==> src/rtl/cellram_async_ctrl.sv <==
// Asynchronous-mode cellular RAM controller: single words and fixed-length bursts
// with programmable strobe/recovery timing. Optional BCR write after reset: CELLRAM_CRE_INIT_EN.
module cellram_async_ctrl #(
  parameter int unsigned ADDR_W    = 23,
  parameter int unsigned DATA_W    = 16,
  parameter int unsigned T_ACCESS  = 5,
  parameter int unsigned T_RECOVER = 1,
  parameter int unsigned BURST_LEN = 4
`ifdef CELLRAM_CRE_INIT_EN
  ,
  parameter logic [22:0] BCR_VAL   = 23'h009D1F
`endif
) (
  input  logic              clk,
  input  logic              reset,
  input  logic [DATA_W-1:0] app_data_in,
  input  logic [ADDR_W-1:0] app_addr,
  input  logic              app_wr,
  input  logic              app_rd,
  input  logic              app_burst,
  output logic              data_ok,
  output logic              op_begun,
  output logic              op_finished,
  output logic [DATA_W-1:0] rd_data,
  output logic [ADDR_W-1:0] mem_addr,
  output logic [DATA_W-1:0] mem_dq_o,
  input  logic [DATA_W-1:0] mem_dq_i,
  output logic              mem_dq_oe,
  output logic              mem_ce_n,
  output logic              mem_oe_n,
  output logic              mem_we_n,
  output logic              mem_adv_n,
  output logic              mem_lb_n,
  output logic              mem_ub_n,
  output logic              mem_cre,
  output logic              mem_clk
);

  localparam int unsigned       CNT_W    = $clog2(BURST_LEN);
  localparam logic [CNT_W-1:0]  CNT_LAST = CNT_W'(BURST_LEN - 1);
  localparam logic [3:0]        TA_LOAD  = 4'(T_ACCESS - 1);
  localparam logic [3:0]        TR_LOAD  = 4'(T_RECOVER - 1);

  typedef enum logic [2:0] {
    S_IDLE,
    S_SETUP,
    S_STROBE,
    S_CAPTURE,
    S_RECOVER
`ifdef CELLRAM_CRE_INIT_EN
    ,
    S_CFG
`endif
  } state_t;

  state_t             r_state;
  state_t             w_next;
  logic [3:0]         r_timer;
  logic [CNT_W-1:0]   r_cnt;
  logic [ADDR_W-1:0]  r_addr;
  logic               r_wr;
  logic               r_cfg;

  logic w_req;
  logic w_ce_n, w_oe_n, w_we_n, w_dq_oe, w_data_ok, w_op_begun, w_op_fin, w_cre;

  assign w_req     = app_wr | app_rd;
  assign mem_adv_n = 1'b0;
  assign mem_clk   = 1'b0;

  // State register
  always_ff @(posedge clk) begin
    if (!reset) begin
`ifdef CELLRAM_CRE_INIT_EN
      r_state <= S_CFG;
`else
      r_state <= S_IDLE;
`endif
    end else begin
      r_state <= w_next;
    end
  end

  // Next-state logic
  always_comb begin
    w_next = r_state;
    unique case (r_state)
      S_IDLE:    if (w_req) w_next = S_SETUP;
      S_SETUP:   w_next = S_STROBE;
      S_STROBE:  if (r_timer == '0) w_next = S_CAPTURE;
      S_CAPTURE: w_next = S_RECOVER;
      S_RECOVER: if (r_timer == '0) w_next = (r_cnt != '0) ? S_SETUP : S_IDLE;
`ifdef CELLRAM_CRE_INIT_EN
      S_CFG:     w_next = S_SETUP;
`endif
      default:   w_next = S_IDLE;
    endcase
  end

  // Request latch, word counter, address and phase timer
  always_ff @(posedge clk) begin
    if (!reset) begin
      r_timer <= '0;
      r_cnt   <= '0;
`ifdef CELLRAM_CRE_INIT_EN
      r_addr  <= ADDR_W'(23'h080000 | BCR_VAL);
      r_wr    <= 1'b1;
      r_cfg   <= 1'b1;
`else
      r_addr  <= '0;
      r_wr    <= 1'b0;
      r_cfg   <= 1'b0;
`endif
    end else begin
      if (w_next == S_STROBE && r_state != S_STROBE) begin
        r_timer <= TA_LOAD;
      end else if (w_next == S_RECOVER && r_state != S_RECOVER) begin
        r_timer <= TR_LOAD;
      end else if (r_timer != '0) begin
        r_timer <= r_timer - 4'd1;
      end

      if (r_state == S_IDLE && w_req) begin
        r_addr <= app_addr;
        r_wr   <= app_wr;
        r_cnt  <= app_burst ? CNT_LAST : '0;
      end else if (r_state == S_RECOVER && r_timer == '0) begin
        if (r_cnt != '0) begin
          r_cnt  <= r_cnt - CNT_W'(1);
          r_addr <= r_addr + ADDR_W'(1);
        end else begin
          r_cfg  <= 1'b0;
        end
      end
    end
  end

  // Output decode; every pin is then registered, so pins lag the state by one cycle
  always_comb begin
    w_ce_n     = 1'b1;
    w_oe_n     = 1'b1;
    w_we_n     = 1'b1;
    w_dq_oe    = 1'b0;
    w_data_ok  = 1'b0;
    w_op_begun = 1'b0;
    w_op_fin   = 1'b0;
    w_cre      = 1'b0;
    unique case (r_state)
      S_IDLE: w_op_begun = w_req;
      S_SETUP: begin
        w_ce_n  = 1'b0;
        w_dq_oe = r_wr;
      end
      S_STROBE: begin
        w_ce_n  = 1'b0;
        w_dq_oe = r_wr;
        w_we_n  = ~r_wr;
        w_oe_n  = r_wr;
      end
      S_CAPTURE: begin
        w_ce_n    = 1'b0;
        w_dq_oe   = r_wr;
        w_data_ok = ~r_cfg;
      end
      S_RECOVER: w_op_fin = (r_timer == '0) && (r_cnt == '0) && !r_cfg;
      default: ;
    endcase
`ifdef CELLRAM_CRE_INIT_EN
    w_cre = r_cfg && !w_ce_n;
`endif
  end

  always_ff @(posedge clk) begin
    if (!reset) begin
      mem_ce_n    <= 1'b1;
      mem_oe_n    <= 1'b1;
      mem_we_n    <= 1'b1;
      mem_lb_n    <= 1'b1;
      mem_ub_n    <= 1'b1;
      mem_dq_oe   <= 1'b0;
      mem_cre     <= 1'b0;
      data_ok     <= 1'b0;
      op_begun    <= 1'b0;
      op_finished <= 1'b0;
      rd_data     <= '0;
      mem_addr    <= '0;
      mem_dq_o    <= '0;
    end else begin
      mem_ce_n    <= w_ce_n;
      mem_oe_n    <= w_oe_n;
      mem_we_n    <= w_we_n;
      mem_lb_n    <= w_ce_n;
      mem_ub_n    <= w_ce_n;
      mem_dq_oe   <= w_dq_oe;
      mem_cre     <= w_cre;
      data_ok     <= w_data_ok;
      op_begun    <= w_op_begun;
      op_finished <= w_op_fin;
      if (r_state == S_SETUP) begin
        mem_addr <= r_addr;
        if (r_wr) mem_dq_o <= r_cfg ? '0 : app_data_in;
      end
      // OE_n is still low on the pin during CAPTURE, so the bus is valid here
      if (r_state == S_CAPTURE && !r_wr && !r_cfg) rd_data <= mem_dq_i;
    end
  end

endmodule

==> config.mk <==
export PLATFORM = asap7
export DESIGN_NAME = cellram_async_ctrl
export DESIGN_NICKNAME = d
export VERILOG_FILES = /design/src/rtl/cellram_async_ctrl.sv
export SDC_FILE = /design/constraint.sdc
export NUM_CORES = 1
export LEC_CHECK = 0
export BUFFER_PORTS_ARGS = -buffer_cell BUFx2_ASAP7_75t_R
export CORE_MARGIN = 1
export CORE_UTILIZATION = 53
export CORNER = TC
export CTS_BUF_LIST = BUFx4_ASAP7_75t_R
export CTS_CLUSTER_DIAMETER = 5
export DETAILED_ROUTE_END_ITERATION = 7
export GPL_ROUTABILITY_DRIVEN = 0
export PLACE_DENSITY = 0.8
export SLEW_MARGIN = 20
export SYNTH_ARGS = -nofsm -noshare
export SYNTH_HDL_FRONTEND = slang
export SYNTH_SLANG_ARGS = --single-unit
export TNS_END_PERCENT = 10
==> constraint.sdc <==
# times in ps, capacitances in fF
create_clock -name clk -period 580 [get_ports clk]
set_input_delay 87 -clock clk [delete_from_list [all_inputs] [get_ports clk]]
set_output_delay 87 -clock clk [all_outputs]
set_load 1 [all_outputs]
Word-level counts from Yosys, hierarchy flattened:

Index checks and enable logic that the tools add are counted.

* bits in registers: 95
* bits in latches: 0
* RAM bits: 0
* ROM bits: 0
* bits of input ports: 60
* output and inout bits: 67
* word-level logic and storage cells: 70
* memories: 0

* $add $sub $neg: 3
* multipliers: 0
* divide/modulo/power cells: 0
* $lt $le $gt $ge: 0
* eq/ne operators: 8
* shift-type cells: 0
* muxes and demuxes: 16
* bitwise logic cells: 3
* reductions and logical operators: 24

Operator list (count)
* 2-to-1 mux 23 bit: 3
* adder 23 x 1 -> 23 bit, second input constant: 1
* 2-to-1 mux 3 bit: 6
* one-hot mux 3 bit (5 select lines): 1
* AND reduction 2 bit: 7
* equality test 3 x 2 -> 1 bit, second input constant: 3
* 2-to-1 mux 2 bit: 4
* equality test 3 bit, second input constant: 2
* logical AND 1 bit: 6
* nonzero test 2 bit: 3
* OR reduction 3 bit: 2
* zero test 4 bit: 1
* nonzero test 4 bit: 1
* subtractor 4 x 1 -> 4 bit, second input constant: 1
* equality test 3 x 1 -> 1 bit, second input constant: 1
* zero test 3 bit: 1
* != test 3 x 2 -> 1 bit, second input constant: 1
* != test 3 bit, second input constant: 1
* nonzero test 3 bit: 1
* zero test 2 bit: 1
* 2-to-1 mux 1 bit: 2
* NOT 1 bit: 2
* subtractor 2 x 1 -> 2 bit, second input constant: 1
* zero test 1 bit: 1
* bitwise OR 1 bit: 1

Longest topological paths before layout:

Gate-level depths: netlist of the first run.

* depth after elaboration: 8
* mapped depth: 8

Worst setup path before layout of the first run:

OpenSTA, ideal clock, no wires.

* kind: flip-flop to flip-flop
* start: register r_addr[0]
* end: register r_addr[22]
* library setup time: 19.9 ps
* data arrival time: 272.1 ps
* data required time: 560.1 ps
* path slack: 288.0 ps
* stages on the path, launching flop included: 8
* path buffers: 2
* cell sequence: DFFHQNx1 > OR4x1 > BUFx6f > OR3x1 > BUFx6f > OR4x2 > NOR3x1 > OA31x2

* cells in the longest elaborated chain, start to end: 4

RTL lines
* from (decl): RTL line 60 `logic [ADDR_W-1:0] r_addr;`
* from (signal assigned): RTL line 124 `r_addr <= app_addr;`
* from (signal assigned): RTL line 130 `r_addr <= r_addr + ADDR_W'(1);`
* adder 23 x 1 -> 23 bit: RTL line 130
* 2-to-1 mux 23 bit: RTL line 128 `if (r_cnt != '0) begin`
* 2-to-1 mux 23 bit: RTL line 127 `end else if (r_state == S_RECOVER && r_timer == '0) begin`
* 2-to-1 mux 23 bit: RTL line 123 `if (r_state == S_IDLE && w_req) begin`

No other way between the ends. The select of a mux whose other input is x is not followed.
A chain may end at the register's enable or synchronous reset.

Worst setup path in the final report of the first run:

* start: register r_state[0]
* end: register rd_data[8]

* cells in the longest elaborated chain, start to end: 2

RTL lines
* from (decl): RTL line 56 `state_t r_state;`
* from (signal assigned): RTL line 80 `r_state <= w_next;`
* equality test 3 x 2 -> 1 bit: RTL line 204 `if (r_state == S_CAPTURE && !r_wr && !r_cfg) rd_data <= mem_dq_i;`
* logical AND 1 bit: RTL line 204
* to (signal assigned): RTL line 204
* to (decl): RTL line 24 `output logic [DATA_W-1:0] rd_data,`

No other way between the ends.

==> impl_metrics.json, run 1 <==
{
  "startpoint": "r_state[0]",
  "ant_nets": 0,
  "syn_inst": 507,
  "drive_gt1_share_pct": 42.4,
  "holdPathEnd": "r_addr[10]",
  "min_period_ps": 350,
  "n_antenna_cell": 0,
  "max-cap-violations": 0,
  "io_pins": 127,
  "wl_um": 1270,
  "clock-root-buffer": "BUFx4",
  "grt_pass1_wl_um": 2040,
  "hpwl_um": 932,
  "area_growth_pct": 15.8,
  "rr_endpoint": "rd_data[8]",
  "cts_hold_buffers": 0,
  "peakVddDrop_mv": 3.05,
  "skew_ps": 5.27,
  "fin_crit_sh_pct": 60.4,
  "path_clk_slew_ps": 30,
  "netlist_top_cells_area": "DFFHQNx1, OA211x2, NAND2x1",
  "insertion_delay_ps": 65,
  "tightest_slew_ps": 185,
  "yosysWarnings": 1,
  "path_buf_inv": 1,
  "path_class": "reg2reg",
  "path_cells": "INVx1 > AND3x1 > NAND2x1 > OA211x2",
  "final_area_um2": 73.7,
  "multi_input_area_um2": 28.7,
  "netlist_area_um2": 63.7,
  "max_stage_delay_ps": 90,
  "crit_required_ps": 640,
  "hp-class": "in2reg",
  "core_area_um2": 118,
  "start_util_pct": 54.0,
  "yosys.area.top_type_share_pct": 43.5,
  "r2r_setup_slack_ps": 230,
  "critical-path-slowest-cell": "AND3x1",
  "synthFlopType": "DFFHQNx1",
  "vias": 4691,
  "fillCellCount": 634,
  "final_hold_viol_count": 0,
  "dieArea_um2": 168,
  "hold_depth": 2,
  "drc": 0,
  "vias_per_cell": 6.82,
  "cp.arrival_ps": 410,
  "ys_ff_latch": 95,
  "max_slew_margin_pct": 42.2,
  "setup_viol": 0,
  "drt-pass1-iter-count": 3,
  "regArea_um2": 27.7,
  "fmaxAchievable_ghz": 2.86,
  "cp_top_family": "simple AND/OR/NAND/NOR gates",
  "clkSinkCount": 95,
  "die_w_um": 13.0,
  "clk_path_buf_depth": 2,
  "min_from": "app_addr[10]",
  "synth.top_cells.by_count": "DFFHQNx1, INVx1, OA211x2",
  "numCtsBuffers": 9,
  "rsz0062_at_grt": "false",
  "cts_tree": "built",
  "rows": 40,
  "dieHeight_um": 13.0,
  "setup.worst_path.end_class": "flip-flop",
  "grt_pass1_vias": 4496,
  "wl_per_cell_um": 1.85,
  "tns_ps": 0,
  "r2r_start": "r_state[0]",
  "yosysTopAreaCell": "DFFHQNx1",
  "reg2reg_depth": 4,
  "total_leakage_power_nw": 66.1,
  "synthArstFlopShare_pct": 0,
  "io_buffers": 123,
  "final_max_slew_viol_count": 0,
  "htree_num_levels": 3,
  "p_per_area_nw_per_um2": 6980,
  "syn_area_per_cell_um2": 0.126,
  "fin_nets": 665,
  "first_iter_violations": 129,
  "place_area_um2": 72.1,
  "start_kind": "flip-flop",
  "grt_usage_pct": 9.24,
  "cts_resized": 0,
  "postCtsSetupRepairBufs": 0,
  "outcome": "completed",
  "grt-ovfl-total": 0,
  "finalPower_w": 0.000514,
  "ys_seq_area_share_pct": 43.5,
  "ys_types": 32,
  "worstPathMaxFanout": 20,
  "grt_max_degree": 62
}
## metal layers
metal | routed length, um | share of wire [%] | up-vias | global-route usage, %
M3 | 574 | 45 | 332 | 17.7
M5 | 69 | 5.4 | 0 | 3.26
M1 | - | - | 1875 | -
M4 | 146 | 11 | 79 | 3.61
M6 | 0 | 0 | 0 | 0
M2 | 481 | 38 | 2405 | 20.8
M7 | 0 | 0 | - | 0
## where the power goes
part	internal, W	total [W]	switching [W]
clock	0.0000324	0.0000984	0.0000660
sequential	0.000240	0.000266	0.0000262
combinational	0.0000802	0.000150	0.0000696
total	0.000352	0.000514	0.000162
## registers in the layout, indices dropped and copies added, names as in the netlist, 2 cells and up
register	count
mem_addr	23
mem_dq_o	16
r_addr	23
r_cnt	2
r_state	3
r_timer	4
rd_data	16
## worst register-to-register path, delay by kind of cell (launching register included)
family | cells | stage delay (ps)
AND/OR/NAND/NOR | 2 | 172
flip-flops | 1 | 83
AO/OA/AOI/OAI | 1 | 59
buffers and inverters | 1 | 32
## how the worst max path moves through the flow
stage	endpoint	depth (start not counted)
after floorplan	r_addr[22]	7
after global placement	r_addr[22]	6
after CTS	rd_data[2]	4
after global routing	rd_data[2]	4
after detailed placement	rd_data[13]	4
final	rd_data[8]	4
## per-stage QoR
stage | std cells | worst slack [ps] | hold slack (ps) | util [%]
after detailed placement | 674 | 242 | 71.4 | 61.2
after global placement | 674 | 251 | 69.4 | 61.2
after global routing | 688 | 219 | 35.0 | 62.5
final | 688 | 230 | 38.0 | 62.5
after floorplan | 509 | 288 | 67.1 | -
after CTS | 688 | 238 | 37.0 | 62.5
## logic make-up after synthesis
family / synth area share [%]
buffers and inverters: 11.4
AO/OA/AOI/OAI: 23.2
AND/OR/NAND/NOR: 19.2
flip-flops: 43.5
XOR/XNOR: 2.61
other: 0.0687
## layout make-up
type / instances / area share [%]
tie: 3 / 0.178
clock buffer: 9 / 1.25
inverter: 95 / 5.64
multi-input combinational: 276 / 38.9
clock inverter: 5 / 0.871
tap: 80 / 3.17
timing repair buffer: 125 / 12.4
sequential: 95 / 37.6
## cell usage in the layout (no fill, tap or decap), types with 2 or more instances in the layout
| master | count |
|---|---|
| AND2x2 | 13 |
| AND3x1 | 11 |
| AND4x1 | 7 |
| AND5x1 | 2 |
| AO21x1 | 26 |
| AO22x1 | 3 |
| AO32x1 | 6 |
| AOI21x1 | 5 |
| BUFx2 | 123 |
| BUFx3 | 2 |
| BUFx4 | 9 |
| DFFHQNx1 | 95 |
| INVx1 | 95 |
| INVx4 | 3 |
| NAND2x1 | 53 |
| NOR2x1 | 6 |
| OA211x2 | 65 |
| OA21x2 | 22 |
| OAI21x1 | 4 |
| OR2x2 | 9 |
| OR3x1 | 12 |
| OR4x1 | 9 |
| OR4x2 | 2 |
| OR5x1 | 5 |
| TIELOx1 | 3 |
| XNOR2x1 | 4 |
| XNOR2x2 | 6 |
Note: power is estimated with default switching activity, not from simulation.
==> inputs of run 2 (changes only) <==
- ABC_AREA: unset -> 1
- PLACE_DENSITY: 0.8 -> 0.79
- clock period: 580 -> 345 ps (I/O delays scaled with it)
==> run 2 against run 1 <==
Wire length rose by 6.8%. Clock skew down 0.88 ps. Maximum frequency increased by 21%. Power grew 70%. Hold slack lost 31 ps. Sequential share of layout area decreased by 2.9 points. Sequential power grew 64%. Cell count rose by 8.6%. Non-clock buffer count increased by 4. Critical path type unchanged. Critical endpoint is now r_addr[4]. Highest routed layer unchanged.
==> impl_metrics.json, run 2 <==
{
  "htree_num_levels": 3,
  "worstPathMaxFanout": 14,
  "netlist_top_cells_area": "DFFHQNx1, NAND2x1, OA211x2",
  "area_growth_pct": 14.1,
  "vias": 4896,
  "reg2reg_depth": 7,
  "clkSinkCount": 95,
  "dieArea_um2": 182,
  "syn_inst": 555,
  "ys_types": 31,
  "insertion_delay_ps": 65,
  "vias_per_cell": 6.55,
  "fin_nets": 720,
  "hpwl_um": 1030,
  "syn_area_per_cell_um2": 0.126,
  "core_area_um2": 130,
  "crit_required_ps": 397,
  "ys_seq_area_share_pct": 39.6,
  "synth.most_common_cell": "DFFHQNx1",
  "clk_path_buf_depth": 2,
  "outcome": "completed",
  "ys_ff_latch": 95,
  "cp.arrival_ps": 340,
  "dieHeight_um": 13.5,
  "rsz0062_at_grt": "false",
  "final_common_cell": "BUFx2",
  "wl_um": 1360,
  "grt_usage_pct": 9.27,
  "preCtsSetupSlack_ps": 59.1,
  "final_max_slew_viol_count": 0,
  "path_clk_slew_ps": 27,
  "drt-pass1-iter-count": 4,
  "start_kind": "flip-flop",
  "setup_viol": 0,
  "rows": 42,
  "r2r_start": "r_state[0]",
  "finalPower_w": 0.000872,
  "fmaxAchievable_ghz": 3.47,
  "synth.top_cells.by_count": "DFFHQNx1, INVx1, NAND2x1",
  "final_area_um2": 79.9,
  "first_iter_violations": 94,
  "hp-class": "in2reg",
  "grt_pass1_vias": 4562,
  "clock-root-buffer": "BUFx4",
  "numCtsBuffers": 9,
  "cts_tree": "built",
  "ant_nets": 0,
  "synthArstFlopShare_pct": 0,
  "min_from": "app_addr[3]",
  "min_period_ps": 288,
  "grt_max_degree": 65,
  "wl_per_cell_um": 1.82,
  "tns_ps": 0,
  "path_class": "reg2reg",
  "drc": 0,
  "cts_hold_buffers": 0,
  "hold_depth": 2,
  "tightest_slew_ps": 162,
  "grt-ovfl-total": 0,
  "hold_slack_ps": 7.17,
  "yosysWarnings": 1,
  "setup.worst_path.end_class": "flip-flop",
  "n_antenna_cell": 0,
  "total_leakage_power_nw": 69.5,
  "postCtsSetupRepairBufs": 0,
  "synthFlopType": "DFFHQNx1",
  "holdPathEnd": "r_addr[3]",
  "reg_top3": "mem_addr: 23 flops, r_addr: 23 flops",
  "yosys.area.top_type_share_pct": 39.6,
  "rr_endpoint": "r_addr[4]",
  "place_area_um2": 78.5,
  "io_buffers": 123,
  "cts_resized": 0,
  "peakVddDrop_mv": 3.46,
  "final_hold_viol_count": 0,
  "grt_pass1_wl_um": 2160,
  "drive_gt1_share_pct": 38.9,
  "max_slew_margin_pct": 49.3,
  "p_per_area_nw_per_um2": 10900,
  "io_pins": 127,
  "fin_crit_sh_pct": 83.6,
  "most-common-layout-cells": "BUFx2, DFFHQNx1, INVx1, NAND2x1, OA211x2",
  "skew_ps": 4.38,
  "netlist_area_um2": 70.0,
  "max-cap-violations": 0,
  "start_util_pct": 53.9,
  "r2r_setup_slack_ps": 57,
  "die_w_um": 13.5,
  "startpoint": "r_state[0]",
  "yosysTopAreaCell": "DFFHQNx1",
  "layout_setup_ws_ps": 56.6
}
run 2: per-layer routing:
layer	up-vias	routed length [um]	global-route usage [%]
M4	80	110	2.50
M7	-	0	0
M3	262	613	17.6
M5	0	77	3.88
M6	0	0	0
M1	1992	-	-
M2	2562	556	21.6
run 2: how the worst max path moves through the flow:
stage	end
global route	r_addr[4]
global placement	r_addr[4]
CTS	r_addr[4]
detailed placement	r_addr[4]
finish	r_addr[4]
floorplan	r_addr[5]
run 2: through the flow:
step	instances	util, %
global route	747	61.5
detailed placement	733	60.5
floorplan	557	-
global placement	733	60.5
finish	747	61.5
CTS	747	61.5
run 2: critical path, stage by stage, from the launching register on:
cell	delay (ps)
DFFHQNx1	75
NAND2x2	21
NOR2x2	14
AND2x4	26
AO21x2	51
INVx3	38
AO21x1	34
AOI21x1	13
run 2: power by group:
part           switching, W  internal, W  leakage, nW  total, W
Combinational      0.000148     0.000125         46.9  0.000274
Clock              0.000105    0.0000566         1.50  0.000162
Sequential        0.0000371     0.000399         21.1  0.000436
Total              0.000291     0.000581         69.5  0.000872
run 2: cells by family after synthesis:
logic type / share of synthesized area, %
AO/OA/AOI/OAI: 22.6
XOR/XNOR: 0.917
buffers and inverters: 11.0
flip-flops: 39.6
other: 0.0625
AND/OR/NAND/NOR: 25.9
run 2: final cells by class:
| class | instances | area (um2) |
|---|---|---|
| Clock buffer | 10 | 1.02 |
| Clock inverter | 4 | 0.292 |
| Fill cell | 730 | 50.0 |
| Inverter | 92 | 4.08 |
| Multi-Input combinational cell | 330 | 34.6 |
| Sequential cell | 95 | 27.7 |
| Tap cell | 84 | 2.45 |
| Tie cell | 3 | 0.131 |
| Timing Repair Buffer | 129 | 9.61 |
==> inputs of run 3 (changes only) <==
- CORE_UTILIZATION: 53 -> 51
- PLACE_DENSITY: 0.79 -> 0.8
- clock period: 345 -> 250 ps (I/O delays scaled with it)
==> run 3 against run 2 <==
Via count increased by 7.2%. Count of clock-buffer cells in the layout unchanged. Clock power up 40%.
==> impl_metrics.json, run 3 (synthesis results as in run 2) <==
{
  "outcome": "completed",
  "clkSinkCount": 95,
  "grt_usage_pct": 9.51,
  "setup_viol": 0,
  "die_w_um": 13.7,
  "dieArea_um2": 188,
  "skew_ps": 4.87,
  "grt_pass1_wl_um": 2340,
  "fin_util_pct": 63.9,
  "n_antenna_cell": 0,
  "fin_crit_sh_pct": 99.5,
  "worstPathMaxFanout": 12,
  "clock-root-buffer": "BUFx4",
  "vias_per_cell": 6.41,
  "drt-pass1-iter-count": 4,
  "grt_max_degree": 65,
  "drive_gt1_share_pct": 45.4,
  "hold_slack_ps": 5.22,
  "path_clk_slew_ps": 28,
  "max_slew_margin_pct": 67.1,
  "cts_tree": "built",
  "fmaxAchievable_ghz": 4.02,
  "final_max_slew_viol_count": 0,
  "most-common-layout-cells": "BUFx2, DFFHQNx1, INVx1, NAND2x1, OA211x2",
  "peakVddDrop_mv": 5.41,
  "core_area_um2": 135,
  "final_hold_viol_count": 0,
  "preCtsSetupSlack_ps": -1.35,
  "reg2reg_depth": 7,
  "final_common_cell": "BUFx2",
  "io_pins": 127,
  "io_buffers": 123,
  "p_per_area_nw_per_um2": 14600,
  "crit_required_ps": 303,
  "total_leakage_power_nw": 80.5,
  "reg_top3": "mem_addr: 23 flops, r_addr: 23 flops",
  "ant_nets": 0,
  "setup.worst_path.end_class": "flip-flop",
  "area_growth_pct": 23.6,
  "grt-ovfl-total": 0,
  "path_class": "reg2reg",
  "first_iter_violations": 71,
  "min_period_ps": 249,
  "max-cap-violations": 0,
  "rsz0062_at_grt": "true",
  "hold_depth": 4,
  "wl_um": 1460,
  "layout_setup_ws_ps": 1.17,
  "dieHeight_um": 13.7,
  "tightest_slew_ps": 105,
  "hp-class": "in2reg",
  "hpwl_um": 1110,
  "cp.arrival_ps": 302,
  "grt_pass1_vias": 5054,
  "drc": 0,
  "rows": 43,
  "wl_per_cell_um": 1.78,
  "start_util_pct": 51.7,
  "numCtsBuffers": 9,
  "insertion_delay_ps": 65,
  "clk_path_buf_depth": 2,
  "htree_num_levels": 3,
  "start_kind": "flip-flop",
  "fin_nets": 788,
  "vias": 5247
}
-- run 3: changes by cell type in the layout (fill, tap and decap cells not counted), sizes merged --
cell / delta
BUF: +68
INV: +1
-- run 3: final timing paths --
kind	start	slack [ps]	endpoint
worst max-delay path	r_state[2]	1	r_addr[4]
worst min-delay path	app_addr[4]	5	r_addr[4]
worst max register to register	r_state[2]	1	r_addr[4]
worst min register to register	r_wr	57	mem_dq_oe
-- run 3: through the flow --
step                      total power [W]  std cells  setup TNS, ps  instance area [um2]
final                             0.00127        818              0                 86.5
after global routing              0.00131        818          -66.1                 86.5
after CTS                         0.00125        814              0                 85.6
after detailed placement          0.00104        775          -2.21                 82.5
after global placement            0.00103        775              0                 82.5
after floorplan                  0.000941        557              0                 70.1
-- run 3: final cells by class --
class	instances	area, um2
Sequential cell	95	27.7
Clock buffer	10	1.02
Fill cell	717	48.9
Tie cell	3	0.131
Timing Repair Buffer	197	15.8
Clock inverter	5	0.335
Inverter	92	4.10
Multi-Input combinational cell	330	34.9
Tap cell	86	2.51
-- run 3: timing repair --
action / CTS / global route
setup buffers: 0 / 4
hold buffers: 24 / 0
setup endpoints to repair: 2 / 40
endpoints found under the hold margin: 24 / 0
pin swaps: 0 / 5
gates resized for setup: 2 / 10
-- run 3: layer usage --
metal / track usage (%) / up-vias / wire length, um
M1: - / 2129 / -
M2: 21.4 / 2725 / 583
M3: 18.4 / 304 / 681
M4: 1.98 / 89 / 107
M5: 4.74 / 0 / 81
M6: 0 / 0 / 0
M7: 0 / - / 0
-- run 3: critical path, cell delays in order, from the launching register on --
cell,delay (ps)
DFFHQNx1,70
BUFx3,30
NOR2x2,11
AND2x4,25
AO21x2,31
INVx4,21
AO21x1,31
AOI21x1,13
-- run 3: power by group --
group          leakage (nW)  switching, W  internal, W
clock                  1.53      0.000146    0.0000792
combinational          57.7      0.000229     0.000215
sequential             21.3     0.0000444     0.000551
total                  80.5      0.000420     0.000846
